**src/rtl/mnist_pkg.sv**
```systemverilog
// Shared types and constants for the MNIST 784-32-10 sequencing controller.
package mnist_pkg;

  localparam int IMG_SIZE = 784;
  localparam int HID_SIZE = 32;
  localparam int OUT_SIZE = 10;
  localparam int RELU_CYC = 2;
  localparam int ROW_W    = 10;

  typedef enum logic [2:0] {
    S_IDLE,
    S_LOAD,
    S_L1,
    S_RELU,
    S_L2,
    S_MAX,
    S_DONE
  } state_t;

  localparam logic [1:0] LSEL_NONE = 2'd0;
  localparam logic [1:0] LSEL_L1   = 2'd1;
  localparam logic [1:0] LSEL_L2   = 2'd2;

  typedef struct packed {
    logic       done;
    logic       busy;
    logic [1:0] lsel;
    logic       en1;
    logic       clr1;
    logic       en2;
    logic       load;
    logic       c1;
    logic       relu;
    logic       c2;
    logic       fmax;
  } ctrl_t;

  // Phase strobes owned by each state; the one-shot l2 clear lives elsewhere.
  function automatic ctrl_t ctrl_dec(input state_t s);
    ctrl_t c;
    c = '0;
    unique case (s)
      S_LOAD: begin
        c.busy = 1'b1;
        c.lsel = LSEL_L1;
        c.load = 1'b1;
        c.clr1 = 1'b1;
      end
      S_L1: begin
        c.busy = 1'b1;
        c.lsel = LSEL_L1;
        c.c1   = 1'b1;
        c.en1  = 1'b1;
      end
      S_RELU: begin
        c.busy = 1'b1;
        c.lsel = LSEL_L2;
        c.relu = 1'b1;
      end
      S_L2: begin
        c.busy = 1'b1;
        c.lsel = LSEL_L2;
        c.c2   = 1'b1;
        c.en2  = 1'b1;
      end
      S_MAX: begin
        c.busy = 1'b1;
        c.lsel = LSEL_NONE;
        c.fmax = 1'b1;
      end
      S_DONE: c.done = 1'b1;
      default: c = '0;
    endcase
    return c;
  endfunction

endpackage

```
**src/rtl/mnist_row_counter.sv**
```systemverilog
// Row / dwell counter with clear, enable and terminal count at a
// programmable limit.
module mnist_row_counter #(
  parameter int W = 10
) (
  input  logic         clk,
  input  logic         rst,
  input  logic         i_clr,
  input  logic         i_en,
  input  logic [W-1:0] i_limit,
  output logic [W-1:0] o_cnt,
  output logic         o_tc
);

  logic [W-1:0] r_cnt;

  always_ff @(posedge clk) begin
    if (!rst) begin
      r_cnt <= '0;
    end else if (i_clr) begin
      r_cnt <= '0;
    end else if (i_en) begin
      r_cnt <= r_cnt + {{(W-1){1'b0}}, 1'b1};
    end
  end

  assign o_cnt = r_cnt;
  assign o_tc  = (r_cnt == i_limit);

endmodule

```
**src/rtl/mnist_ctrl_fsm.sv**
```systemverilog
// Sequencing FSM for the MNIST inference accelerator.
// Define MNIST_CTRL_CYCLE_CNT_EN to build the busy-cycle counter.
module mnist_ctrl_fsm #(
  parameter int IMG_SIZE = mnist_pkg::IMG_SIZE,
  parameter int HID_SIZE = mnist_pkg::HID_SIZE,
  parameter int RELU_CYC = mnist_pkg::RELU_CYC
) (
  input  logic       clk,
  input  logic       rst,
  input  logic       start,
  output logic       done,
  output logic       busy,
  output logic [1:0] layer_sel,
  output logic [9:0] row_idx,
  output logic       mac_en_l1,
  output logic       mac_clr_l1,
  output logic       mac_en_l2,
  output logic       mac_clr_l2,
  output logic       load_img,
  output logic       comp_l1,
  output logic       apply_relu,
  output logic       comp_l2,
  output logic       find_max,
  output logic [9:0] cycle_cnt
);

  import mnist_pkg::*;

  localparam logic [9:0] L1_LIM = 10'(IMG_SIZE - 1);
  localparam logic [9:0] RL_LIM = 10'(RELU_CYC - 1);
  localparam logic [9:0] L2_LIM = 10'(HID_SIZE - 1);

  state_t     r_state;
  state_t     w_nxt;
  ctrl_t      r_ctrl;
  logic       r_clr2;
  logic [9:0] w_cnt;
  logic [9:0] w_limit;
  logic       w_tc;
  logic       w_sweep;

  always_comb begin
    w_nxt   = r_state;
    w_limit = '0;
    w_sweep = 1'b0;
    unique case (r_state)
      S_IDLE: if (start) w_nxt = S_LOAD;
      S_LOAD: w_nxt = S_L1;
      S_L1: begin
        w_sweep = 1'b1;
        w_limit = L1_LIM;
        if (w_tc) w_nxt = S_RELU;
      end
      S_RELU: begin
        w_sweep = 1'b1;
        w_limit = RL_LIM;
        if (w_tc) w_nxt = S_L2;
      end
      S_L2: begin
        w_sweep = 1'b1;
        w_limit = L2_LIM;
        if (w_tc) w_nxt = S_MAX;
      end
      S_MAX:  w_nxt = S_DONE;
      S_DONE: if (start) w_nxt = S_LOAD;
      default: w_nxt = S_IDLE;
    endcase
  end

  // One counter serves both sweeps and the ReLU dwell.
  mnist_row_counter #(
    .W(10)
  ) u_row (
    .clk     (clk),
    .rst     (rst),
    .i_clr   (!w_sweep || w_tc),
    .i_en    (w_sweep),
    .i_limit (w_limit),
    .o_cnt   (w_cnt),
    .o_tc    (w_tc)
  );

  always_ff @(posedge clk) begin
    if (!rst) begin
      r_state <= S_IDLE;
      r_ctrl  <= '0;
      r_clr2  <= 1'b0;
    end else begin
      r_state <= w_nxt;
      r_ctrl  <= ctrl_dec(w_nxt);
      r_clr2  <= (w_nxt == S_RELU) && (r_state != S_RELU);
    end
  end

  assign done       = r_ctrl.done;
  assign busy       = r_ctrl.busy;
  assign layer_sel  = r_ctrl.lsel;
  assign mac_en_l1  = r_ctrl.en1;
  assign mac_clr_l1 = r_ctrl.clr1;
  assign mac_en_l2  = r_ctrl.en2;
  assign mac_clr_l2 = r_clr2;
  assign load_img   = r_ctrl.load;
  assign comp_l1    = r_ctrl.c1;
  assign apply_relu = r_ctrl.relu;
  assign comp_l2    = r_ctrl.c2;
  assign find_max   = r_ctrl.fmax;
  assign row_idx    = (r_state == S_RELU) ? '0 : w_cnt;

`ifdef MNIST_CTRL_CYCLE_CNT_EN
  logic [9:0] r_cyc;

  always_ff @(posedge clk) begin
    if (!rst) begin
      r_cyc <= '0;
    end else if (w_nxt == S_LOAD && !r_ctrl.busy) begin
      r_cyc <= '0;
    end else if (r_ctrl.busy && r_cyc != 10'h3FF) begin
      r_cyc <= r_cyc + 10'd1;
    end
  end

  assign cycle_cnt = r_cyc;
`else
  assign cycle_cnt = '0;
`endif

endmodule

```
**config.mk**
```make
export PLATFORM = ihp-sg13g2
export DESIGN_NAME = mnist_ctrl_fsm
export DESIGN_NICKNAME = d
export VERILOG_FILES = /design/src/rtl/mnist_pkg.sv /design/src/rtl/mnist_row_counter.sv /design/src/rtl/mnist_ctrl_fsm.sv
export SDC_FILE = /design/constraint.sdc
export NUM_CORES = 1
export LEC_CHECK = 0
export BUFFER_PORTS_ARGS = -buffer_cell sg13g2_buf_2
export CORE_MARGIN = 24
export CORE_UTILIZATION = 40
export CTS_CLUSTER_DIAMETER = 60
export CTS_CLUSTER_SIZE = 7
export DETAILED_ROUTE_END_ITERATION = 7
export GPL_ROUTABILITY_DRIVEN = 0
export PLACE_DENSITY = 0.6
export SLEW_MARGIN = 20
export SYNTH_ARGS = -nofsm -noshare
export SYNTH_HDL_FRONTEND = slang
export SYNTH_HIERARCHICAL = 1
export SYNTH_SLANG_ARGS = --single-unit
```
**constraint.sdc**
```tcl
create_clock -name clk -period 2.7 [get_ports clk]
set_input_delay 0.405 -clock clk [delete_from_list [all_inputs] [get_ports clk]]
set_output_delay 0.405 -clock clk [all_outputs]
set_load 0.03 [all_outputs]
```
==> results.yml, run 1 <==
layout:
  final_nets: 219
  area_growth_pct: 16.3
  largest_register_ffs: 10
  n_antenna_cell: 0
  design_area_um2: 2960
  drive_gt1_frac: 0.158
  multi_input_area_um2: 1180
  seqCellArea_um2: 1130
  nFillCells: 376
sta:
  rsz0062_at_grt: "false"
  setup_viol: 0
  final_hold_viol_count: 0
  drv_fanout: 0
  tns_ns: 0
  max_freq_mhz: 500
  tightest_slew_ns: 0.277
  relSlewSlack: 0.890
  post-route-period-util: 0.741
  fin_skew_ns: 0.00710
  min_period_ns: 2.00
  timing.final.ws_setup_ns: 0.701
  slew_viol_final: 0
  hold_ws_ns: 0.362
power:
  ir_drop_uv: 1580
  p_leak_nw: 199
  power_density_nw_per_um2: 234
synthesis:
  synthTopCellsByArea: "dfrbpq_1 44%, xnor2_1 6.9%, nor2b_1 5.0%"
  ys_seq_elements: 23
  synth_cells: 161
  yosys.area.top_type: "dfrbpq_1"
  yosys_most_used_dff: "dfrbpq_1"
  yosysUniqueCellTypes: 30
  seq_area_frac_synth: 0.443
  synth_top_cell_area_share: 0.443
  synth_most_common_cell: "dfrbpq_1"
  yosysWarnings: 4
  syn-cell-area_um2: 2540
  synth_area_per_cell_um2: 15.8
  synth_top_cells_by_count: "23 x dfrbpq_1, 14 x buf_1, 14 x nor2b_1"
worst_setup_path:
  worstReg2RegEnd: "u_row/o_cnt[5]"
  crit_fanout: 8
  reg2reg_from: "r_state[1]"
  crit_path_end: "u_row/o_cnt[5]"
  cp-start-kind: "flop"
  worstSetupPathType: "flop to flop"
  ff2ff_setup_slack_ns: 0.70
  reg2reg_depth: 12
  endpoint_kind: "flop"
  crit_arrival_ns: 2.08
  cp.required_ns: 2.78
  startpoint: "r_state[1]"
hold_path:
  min_path_type: "flop to flop"
clock_network:
  clk_pin_slew_ns: 0.05
  clock_latency_ns: 0.19
  cts_buffer_depth: 2
  ctsHoldBuffers: 0
  htree_levels: 2
  cts_tree: "built"
  numCtsBuffers: 5
  cts_setup_buffers: 0
  root_buffer: "buf_4"
  ctsResizeCount: 0
  cts_sinks: 23
routing:
  via_per_inst: 5.12
  firstDrtPassIters: 4
  routed-via-count: 1101
  ant_nets: 0
  wl_per_cell_um: 20.9
  drt_iter0_markers: 73
  drc: 0
  routed_wl_um: 4500
floorplan:
  fp.dieH_um: 128
  die_w_um: 128
  nWellTaps: 0
  core-area_um2: 6020
  die_area_um2: 16300
  num_rows: 20
  start_util: 0.422
  num_io_pins: 36
placement:
  dpl_cell_area_um2: 2880
  pre_cts_slack_ns: 0.702
  portBuffers: 25
  post-dp-hpwl_um: 3700
run:
  drv_cap: 0
run_status:
  outcome: "finished clean"
grt:
  antenna_found_initial: 0
  grt_max_degree: 9
  overflow: 0
  grt_pass1_wl_um: 7370
  grt_use_total: 0.0404
  grt_pass1_vias: 1211
kinds of logic after synthesis:
group | after synthesis | synth area share
and+or+nand+nor | 72 | 0.262
DFF | 23 | 0.443
buffers and inverters | 23 | 0.0842
AOI/OAI and AO/OA | 18 | 0.0678
xor gates and xnor gates | 16 | 0.0914
muxes | 6 | 0.0428
other | 3 | 0.00857
worst max-delay path: stages (launching register included):
cell and delay, ns:
dfrbpq_1 0.25, buf_1 0.17, nor2b_1 0.17, a21o_1 0.19, xnor2_1 0.12, nand4_1 0.12, nor4_1 0.14, buf_1 0.18
nand2b_1 0.11, nand2b_1 0.10, buf_1 0.18, nor2_1 0.06, mux2_1 0.11
worst min path at each step:
stage	slack, ns	cells past startpoint	to	startpoint
2_1_floorplan	0.32	2	u_row/o_cnt[7]	u_row/o_cnt[7]
3_3_place_gp	0.34	1	mac_clr_l2	r_state[1]
3_5_place_dp	0.34	1	mac_clr_l2	r_state[1]
4_1_cts	0.36	1	mac_clr_l2	r_state[1]
5_1_grt	0.38	1	mac_clr_l2	r_state[1]
6_report	0.36	1	busy	r_state[2]
report_power, final:
group | internal [mW] | total [mW] | switching (mW)
clock | 0.0693 | 0.141 | 0.0711
combinational | 0.0243 | 0.0769 | 0.0526
sequential | 0.471 | 0.475 | 0.00368
stage by stage:
stage          power (mW)  instances   util
2_1_floorplan       0.546        194      -
3_3_place_gp        0.556        209  0.478
3_5_place_dp        0.557        209  0.478
4_1_cts             0.700        215  0.491
5_1_grt             0.723        215  0.491
6_report            0.692        215  0.491
layer usage:
metal | wire length [um] | up-vias | share of wire | GRT usage
Metal1 | - | 614 | - | -
Metal2 | 2260 | 474 | 0.50 | 0.0931
Metal3 | 2130 | 13 | 0.47 | 0.0708
Metal4 | 108 | 0 | 0.024 | 0
Metal5 | 0 | - | 0 | 0
area by class of cell:
class | count | area share
multi-input cells | 112 | 0.399
flip-flops and latches | 23 | 0.381
repair buffers | 33 | 0.0963
tie cells | 36 | 0.0883
clock buffers | 5 | 0.0245
inverters | 5 | 0.00920
clock inverters | 1 | 0.00184
cells in the final DEF (no fill, tap or decap), types with 2 or more instances in the layout:
cell type,n
and2_1,7
dfrbpq_1,23
buf_2,25
tielo,13
xnor2_1,12
buf_4,5
inv_1,6
mux2_1,6
nand2b_1,4
and3_1,3
nor2_1,13
nor2b_1,14
nand3_1,7
nor3_1,2
a21oi_1,9
nand4_1,5
xor2_1,4
o21ai_1,7
tiehi,23
buf_1,8
nor4_1,2
nand3b_1,2
nand2_1,8
Note: power is estimated with default switching activity, not from simulation.
==> inputs of run 2 (changes only) <==
--- a/config.mk
+++ b/config.mk
@@ -5,6 +5,7 @@
 export SDC_FILE = /design/constraint.sdc
 export NUM_CORES = 1
 export LEC_CHECK = 0
+export ABC_AREA = 1
 export BUFFER_PORTS_ARGS = -buffer_cell sg13g2_buf_2
 export CORE_MARGIN = 24
 export CORE_UTILIZATION = 40
@@ -12,7 +13,7 @@
 export CTS_CLUSTER_SIZE = 7
 export DETAILED_ROUTE_END_ITERATION = 7
 export GPL_ROUTABILITY_DRIVEN = 0
-export PLACE_DENSITY = 0.6
+export PLACE_DENSITY = 0.63
 export SLEW_MARGIN = 20
 export SYNTH_ARGS = -nofsm -noshare
 export SYNTH_HDL_FRONTEND = slang
==> constraint.sdc (replaced) <==
create_clock -name clk -period 1.61 [get_ports clk]
set_input_delay 0.2415 -clock clk [delete_from_list [all_inputs] [get_ports clk]]
set_output_delay 0.2415 -clock clk [all_outputs]
set_load 0.03 [all_outputs]
==> results.yml, run 2 <==
layout:
  layout_commonest_cell: "buf_2"
  final_nets: 245
  area_growth_pct: 23.6
  largest_register_ffs: 10
  multi_input_area_um2: 1060
  seqCellArea_um2: 1130
  final_cell_mix: "26 x buf_2, 23 x tiehi, 21 x dfrbpq_1"
  nFillCells: 365
  drive_gt1_frac: 0.261
  n_antenna_cell: 0
sta:
  drv_fanout: 0
  fin_skew_ns: 0.00497
  tightest_slew_ns: 0.202
  final_hold_viol_count: 0
  rsz0062_at_grt: "true"
  max_freq_mhz: 640
  slew_viol_final: 0
  min_period_ns: 1.56
  hold_ws_ns: 0.258
  relSlewSlack: 0.919
  post-route-period-util: 0.971
  setup_viol: 0
  tns_ns: 0
worst_setup_path:
  cp-start-kind: "flop"
  worstSetupPathType: "flop to flop"
  endpoint_kind: "flop"
  ff2ff_setup_slack_ns: 0.05
  cp.required_ns: 1.69
  worstReg2RegEnd: "layer_sel[1]"
  crit_arrival_ns: 1.64
  reg2reg_depth: 14
  crit_fanout: 5
  reg2reg_from: "r_state[1]"
hold_path:
  min_path_type: "input port to flop"
  hp-start: "rst"
  holdPathStages: 3
  hold_end: "r_state[1]"
synthesis:
  yosys_most_used_dff: "dfrbpq_1"
  yosysUniqueCellTypes: 25
  ys_seq_elements: 23
  syn-cell-area_um2: 2460
  synth_cells: 174
  seq_area_frac_synth: 0.457
  yosysWarnings: 4
  synth_most_common_cell: "dfrbpq_1"
  synth_area_per_cell_um2: 14.2
  synth_top_cells_by_count: "23 x dfrbpq_1, 22 x nand2_1, 20 x nor2_1"
  yosys.area.top_type: "dfrbpq_1"
  synth_top_cell_area_share: 0.457
  synthTopCellsByArea: "dfrbpq_1 46%, nand2_1 6.5%, nor2_1 5.9%"
routing:
  dr_wl_metal4_um: 89
  ant_nets: 0
  wl_per_cell_um: 18.0
  wl_metal3_um: 1800
  via_per_inst: 4.59
  drc: 0
  routed-via-count: 1105
  routed_wl_um: 4350
  firstDrtPassIters: 4
  drt_iter0_markers: 33
  drt-metal2-wl_um: 2460
clock_network:
  cts_tree: "built"
  cts_sinks: 23
  clk_pin_slew_ns: 0.04
  numCtsBuffers: 5
  clock_latency_ns: 0.19
  htree_levels: 2
  root_buffer: "buf_4"
  cts_buffer_depth: 2
placement:
  post-dp-hpwl_um: 3480
  portBuffers: 25
power:
  p_leak_nw: 187
  total_power_mw: 1.25
  power_density_nw_per_um2: 409
  ir_drop_uv: 2680
floorplan:
  start_util: 0.417
  fp.dieH_um: 126
  nWellTaps: 0
  die_area_um2: 16000
  num_rows: 20
  num_io_pins: 36
  core-area_um2: 5910
  die_w_um: 126
run:
  drv_cap: 0
grt:
  grt_pass1_wl_um: 6720
  antenna_found_initial: 0
  grt_pass1_vias: 1124
  overflow: 0
  grt_max_degree: 9
  grt_use_total: 0.0383
run_status:
  outcome: "finished clean"
==> run 2: changes by cell type in the layout (fill, tap and decap cells not counted), moves of 7 or more <==
cell / delta
and2_1: -7
buf_1: +9
inv_1: +10
nand2_1: +11
nand2_2: +9
==> run 2: cell families after synthesis <==
kind of cell,after synthesis,synth area share
AO/OA/AOI/OAI,6,0.0243
XOR/XNOR,10,0.0589
buffers and inverters,38,0.119
flip-flops,23,0.457
other,3,0.00884
AND/OR/NAND/NOR,94,0.332
==> run 2: what timing repair did <==
action / CTS / global route
pin swaps: 0 / 10
setup endpoints to repair: 1 / 25
setup buffers: 0 / 10
hold buffers: 0 / 0
resized for setup: 1 / 14
==> run 2: how the worst max path moves through the flow <==
| stage | start | endpoint | slack [ns] | depth (start not counted) |
|---|---|---|---|---|
| floorplan | r_state[2] | layer_sel[1] | 0.05 | 14 |
| global placement | r_state[2] | layer_sel[1] | 0.01 | 13 |
| detailed placement | r_state[1] | layer_sel[1] | 0.01 | 13 |
| CTS | r_state[1] | layer_sel[1] | 0.03 | 14 |
| global route | r_state[1] | layer_sel[1] | -0.08 | 13 |
| finish | r_state[1] | layer_sel[1] | 0.05 | 14 |
==> run 2: metal layers <==
metal   vias up  share of wire  global-route usage
Metal1      641              -                   -
Metal2      452           0.57              0.0981
Metal3       12           0.41              0.0596
Metal4        0          0.020                   0
Metal5        -              0                   0
==> run 2: report_power, final <==
part / switching (mW) / internal, mW / total, mW
logic: 0.126 / 0.0662 / 0.192
registers: 0.00965 / 0.805 / 0.815
clock network: 0.124 / 0.116 / 0.240
total: 0.259 / 0.988 / 1.25
==> run 2: area by class of cell <==
type | instances | area share
multi-input cells | 110 | 0.349
clock inverters | 1 | 0.00179
flip-flops and latches | 23 | 0.371
repair buffers | 43 | 0.118
inverters | 23 | 0.0506
clock buffers | 5 | 0.0238
tie cells | 36 | 0.0858
==> run 2: worst max-delay path, cell delays in order, from the launching register on <==
cell and delay, ns:
dfrbpq_1 0.25, nand3_1 0.16, buf_1 0.11, inv_2 0.04, nand2b_1 0.07, nand3_1 0.09, nor4_2 0.10, nor2b_2 0.17
buf_1 0.10, nand2_2 0.05, nand2_2 0.06, inv_2 0.04, nor2_2 0.06, nand2_2 0.08, a21oi_2 0.06
==> run 2: per-stage QoR <==
step	setup slack (ns)	cells	area (um^2)	util
global route	-0.0801	241	3050	0.515
floorplan	0.0503	207	2700	-
CTS	0.0297	231	2930	0.495
global placement	0.0139	225	2840	0.480
detailed placement	0.0128	225	2840	0.480
finish	0.0463	241	3050	0.515
==> inputs of run 3 (changes only) <==
--- a/config.mk
+++ b/config.mk
@@ -13,9 +13,8 @@
 export CTS_CLUSTER_SIZE = 7
 export DETAILED_ROUTE_END_ITERATION = 7
 export GPL_ROUTABILITY_DRIVEN = 0
-export PLACE_DENSITY = 0.63
+export PLACE_DENSITY = 0.64
 export SLEW_MARGIN = 20
 export SYNTH_ARGS = -nofsm -noshare
 export SYNTH_HDL_FRONTEND = slang
-export SYNTH_HIERARCHICAL = 1
 export SYNTH_SLANG_ARGS = --single-unit
==> results.yml, run 3 <==
worst_setup_path:
  endpoint_kind: "flop"
  reg2reg_from: "r_state[0]"
  crit_arrival_ns: 1.45
  crit_fanout: 5
  worstReg2RegEnd: "busy"
  ff2ff_setup_slack_ns: 0.23
  reg2reg_depth: 13
  cp.required_ns: 1.68
  cp-start-kind: "flop"
  worstSetupPathType: "flop to flop"
synthesis:
  yosysUniqueCellTypes: 23
  synth_top_cell_area_share: 0.489
  synth_cells: 166
  seq_area_frac_synth: 0.489
  synth_most_common_cell: "nor2_1"
  yosysWarnings: 1
  synthTopCellsByArea: "dfrbpq_1 49%, nor2_1 8.5%, nor3_1 5.5%"
  yosys_most_used_dff: "dfrbpq_1"
  yosys.area.top_type: "dfrbpq_1"
  syn-cell-area_um2: 2310
  ys_seq_elements: 23
  synth_area_per_cell_um2: 13.9
  synth_top_cells_by_count: "27 x nor2_1, 23 x dfrbpq_1, 17 x inv_1"
layout:
  final_nets: 222
  finalNonFillerCells: 218
  area_growth_pct: 19.8
  n_antenna_cell: 0
  layout_commonest_cell: "nor2_1"
  drive_gt1_frac: 0.225
  final_cell_mix: "27 x nor2_1, 25 x buf_2, 23 x dfrbpq_1, 23 x tiehi, 18 x inv_1"
  largest_register_ffs: 10
clock_network:
  htree_levels: 2
  numCtsBuffers: 5
  root_buffer: "buf_4"
  ctsHoldBuffers: 0
  cts_sinks: 23
  clock_latency_ns: 0.19
  cts_buffer_depth: 2
  cts_tree: "built"
  clk_pin_slew_ns: 0.04
  ctsResizeCount: 0
  cts_setup_buffers: 0
floorplan:
  die_area_um2: 15400
  fp.dieH_um: 124
  num_rows: 19
  core-area_um2: 5450
  nWellTaps: 0
  die_w_um: 124
  num_io_pins: 36
  start_util: 0.423
sta:
  tightest_slew_ns: 0.230
  tns_ns: 0
  min_period_ns: 1.38
  setup_viol: 0
  final_hold_viol_count: 0
  fin_skew_ns: 0.00623
  post-route-period-util: 0.856
  slew_viol_final: 0
  max_freq_mhz: 726
  rsz0062_at_grt: "false"
  drv_fanout: 0
  relSlewSlack: 0.908
power:
  p_sw_frac: 0.241
  clock_power_share: 0.170
  ir_drop_uv: 3380
  power_density_nw_per_um2: 496
  p_switching_uw: 330
  p_leak_nw: 177
  p_comb_frac: 0.205
  seqPwrFrac: 0.625
  internal-power_mw: 1.04
hold_path:
  hold_end: "busy"
  hp-start: "rst"
  holdPathStages: 3
  min_path_type: "input port to flop"
routing:
  via_per_inst: 4.92
  routed-via-count: 1072
  drt_iter0_markers: 64
  drc: 0
  routed_wl_um: 4140
  ant_nets: 0
  firstDrtPassIters: 4
  wl_per_cell_um: 19.0
run_status:
  outcome: "finished clean"
grt:
  overflow: 0
  grt_pass1_wl_um: 6570
  grt_max_degree: 9
  grt_use_total: 0.0389
  grt_pass1_vias: 1061
  antenna_found_initial: 0
run:
  drv_cap: 0
placement:
  dp_cells: 209
  portBuffers: 25
  post-dp-hpwl_um: 3490
-- run 3: cell type report --
type                    count  area (um^2)
fillers                   333         2680
flip-flops and latches     23         1130
multi-input cells         105          927
repair buffers             31          270
tie cells                  33          240
inverters                  20          122
clock buffers               5         72.6
clock inverters             1         5.44
-- run 3: kinds of logic after synthesis --
kind of cell,count (synthesis),share of synthesized area
DFF,23,0.489
buffers and inverters,36,0.103
AOI/OAI and AO/OA,8,0.0315
and+or+nand+nor,96,0.364
other,2,0.00629
xor gates and xnor gates,1,0.00629
-- run 3: per-layer routing --
metal,wire length (um),up-vias,track usage
Metal4,105,0,0
Metal2,2350,457,0.103
Metal1,-,600,-
Metal5,0,-,0
Metal3,1680,15,0.0583
-- run 3: through the flow --
stage / hold slack [ns] / power [mW] / setup slack [ns] / area [um^2] / util
3_5_place_dp: 0.322 / 1.14 / 0.117 / 2660 / 0.489
6_report: 0.239 / 1.37 / 0.232 / 2760 / 0.507
5_1_grt: 0.245 / 1.44 / 0.0365 / 2760 / 0.507
2_1_floorplan: 0.285 / 1.08 / 0.428 / 2530 / -
4_1_cts: 0.235 / 1.38 / 0.114 / 2740 / 0.503
3_3_place_gp: 0.319 / 1.13 / 0.201 / 2660 / 0.489
-- run 3: how the worst max path moves through the flow --
stage | from | endpoint | slack (ns) | depth (start not counted)
5_1_grt | r_state[0] | busy | 0.04 | 12
3_3_place_gp | r_state[1] | u_row.o_cnt[1] | 0.20 | 9
2_1_floorplan | r_state[0] | busy | 0.43 | 13
3_5_place_dp | r_state[1] | u_row.o_cnt[6] | 0.12 | 9
4_1_cts | r_state[1] | u_row.o_cnt[6] | 0.11 | 9
6_report | r_state[0] | busy | 0.23 | 13
-- run 3: power groups by stage --
stage	Clock [mW]	Combinational (mW)	Sequential (mW)
after global routing	0.274	0.313	0.858
after CTS	0.245	0.275	0.856
final	0.233	0.281	0.857
after global placement	0	0.268	0.865
after floorplan	0	0.179	0.896
after detailed placement	0	0.275	0.866
-- run 3: critical path, cell delays in order (launching register included) --
cell and delay, ns:
dfrbpq_1 0.23, inv_4 0.05, nand3_1 0.19, nand2_1 0.12, a21oi_1 0.06, nor2_2 0.08
nand2_2 0.10, nand2_2 0.07, nand2_2 0.06, nor2_2 0.10, nand2_2 0.08, nand3_1 0.05
nand2_1 0.05, nand2_1 0.03
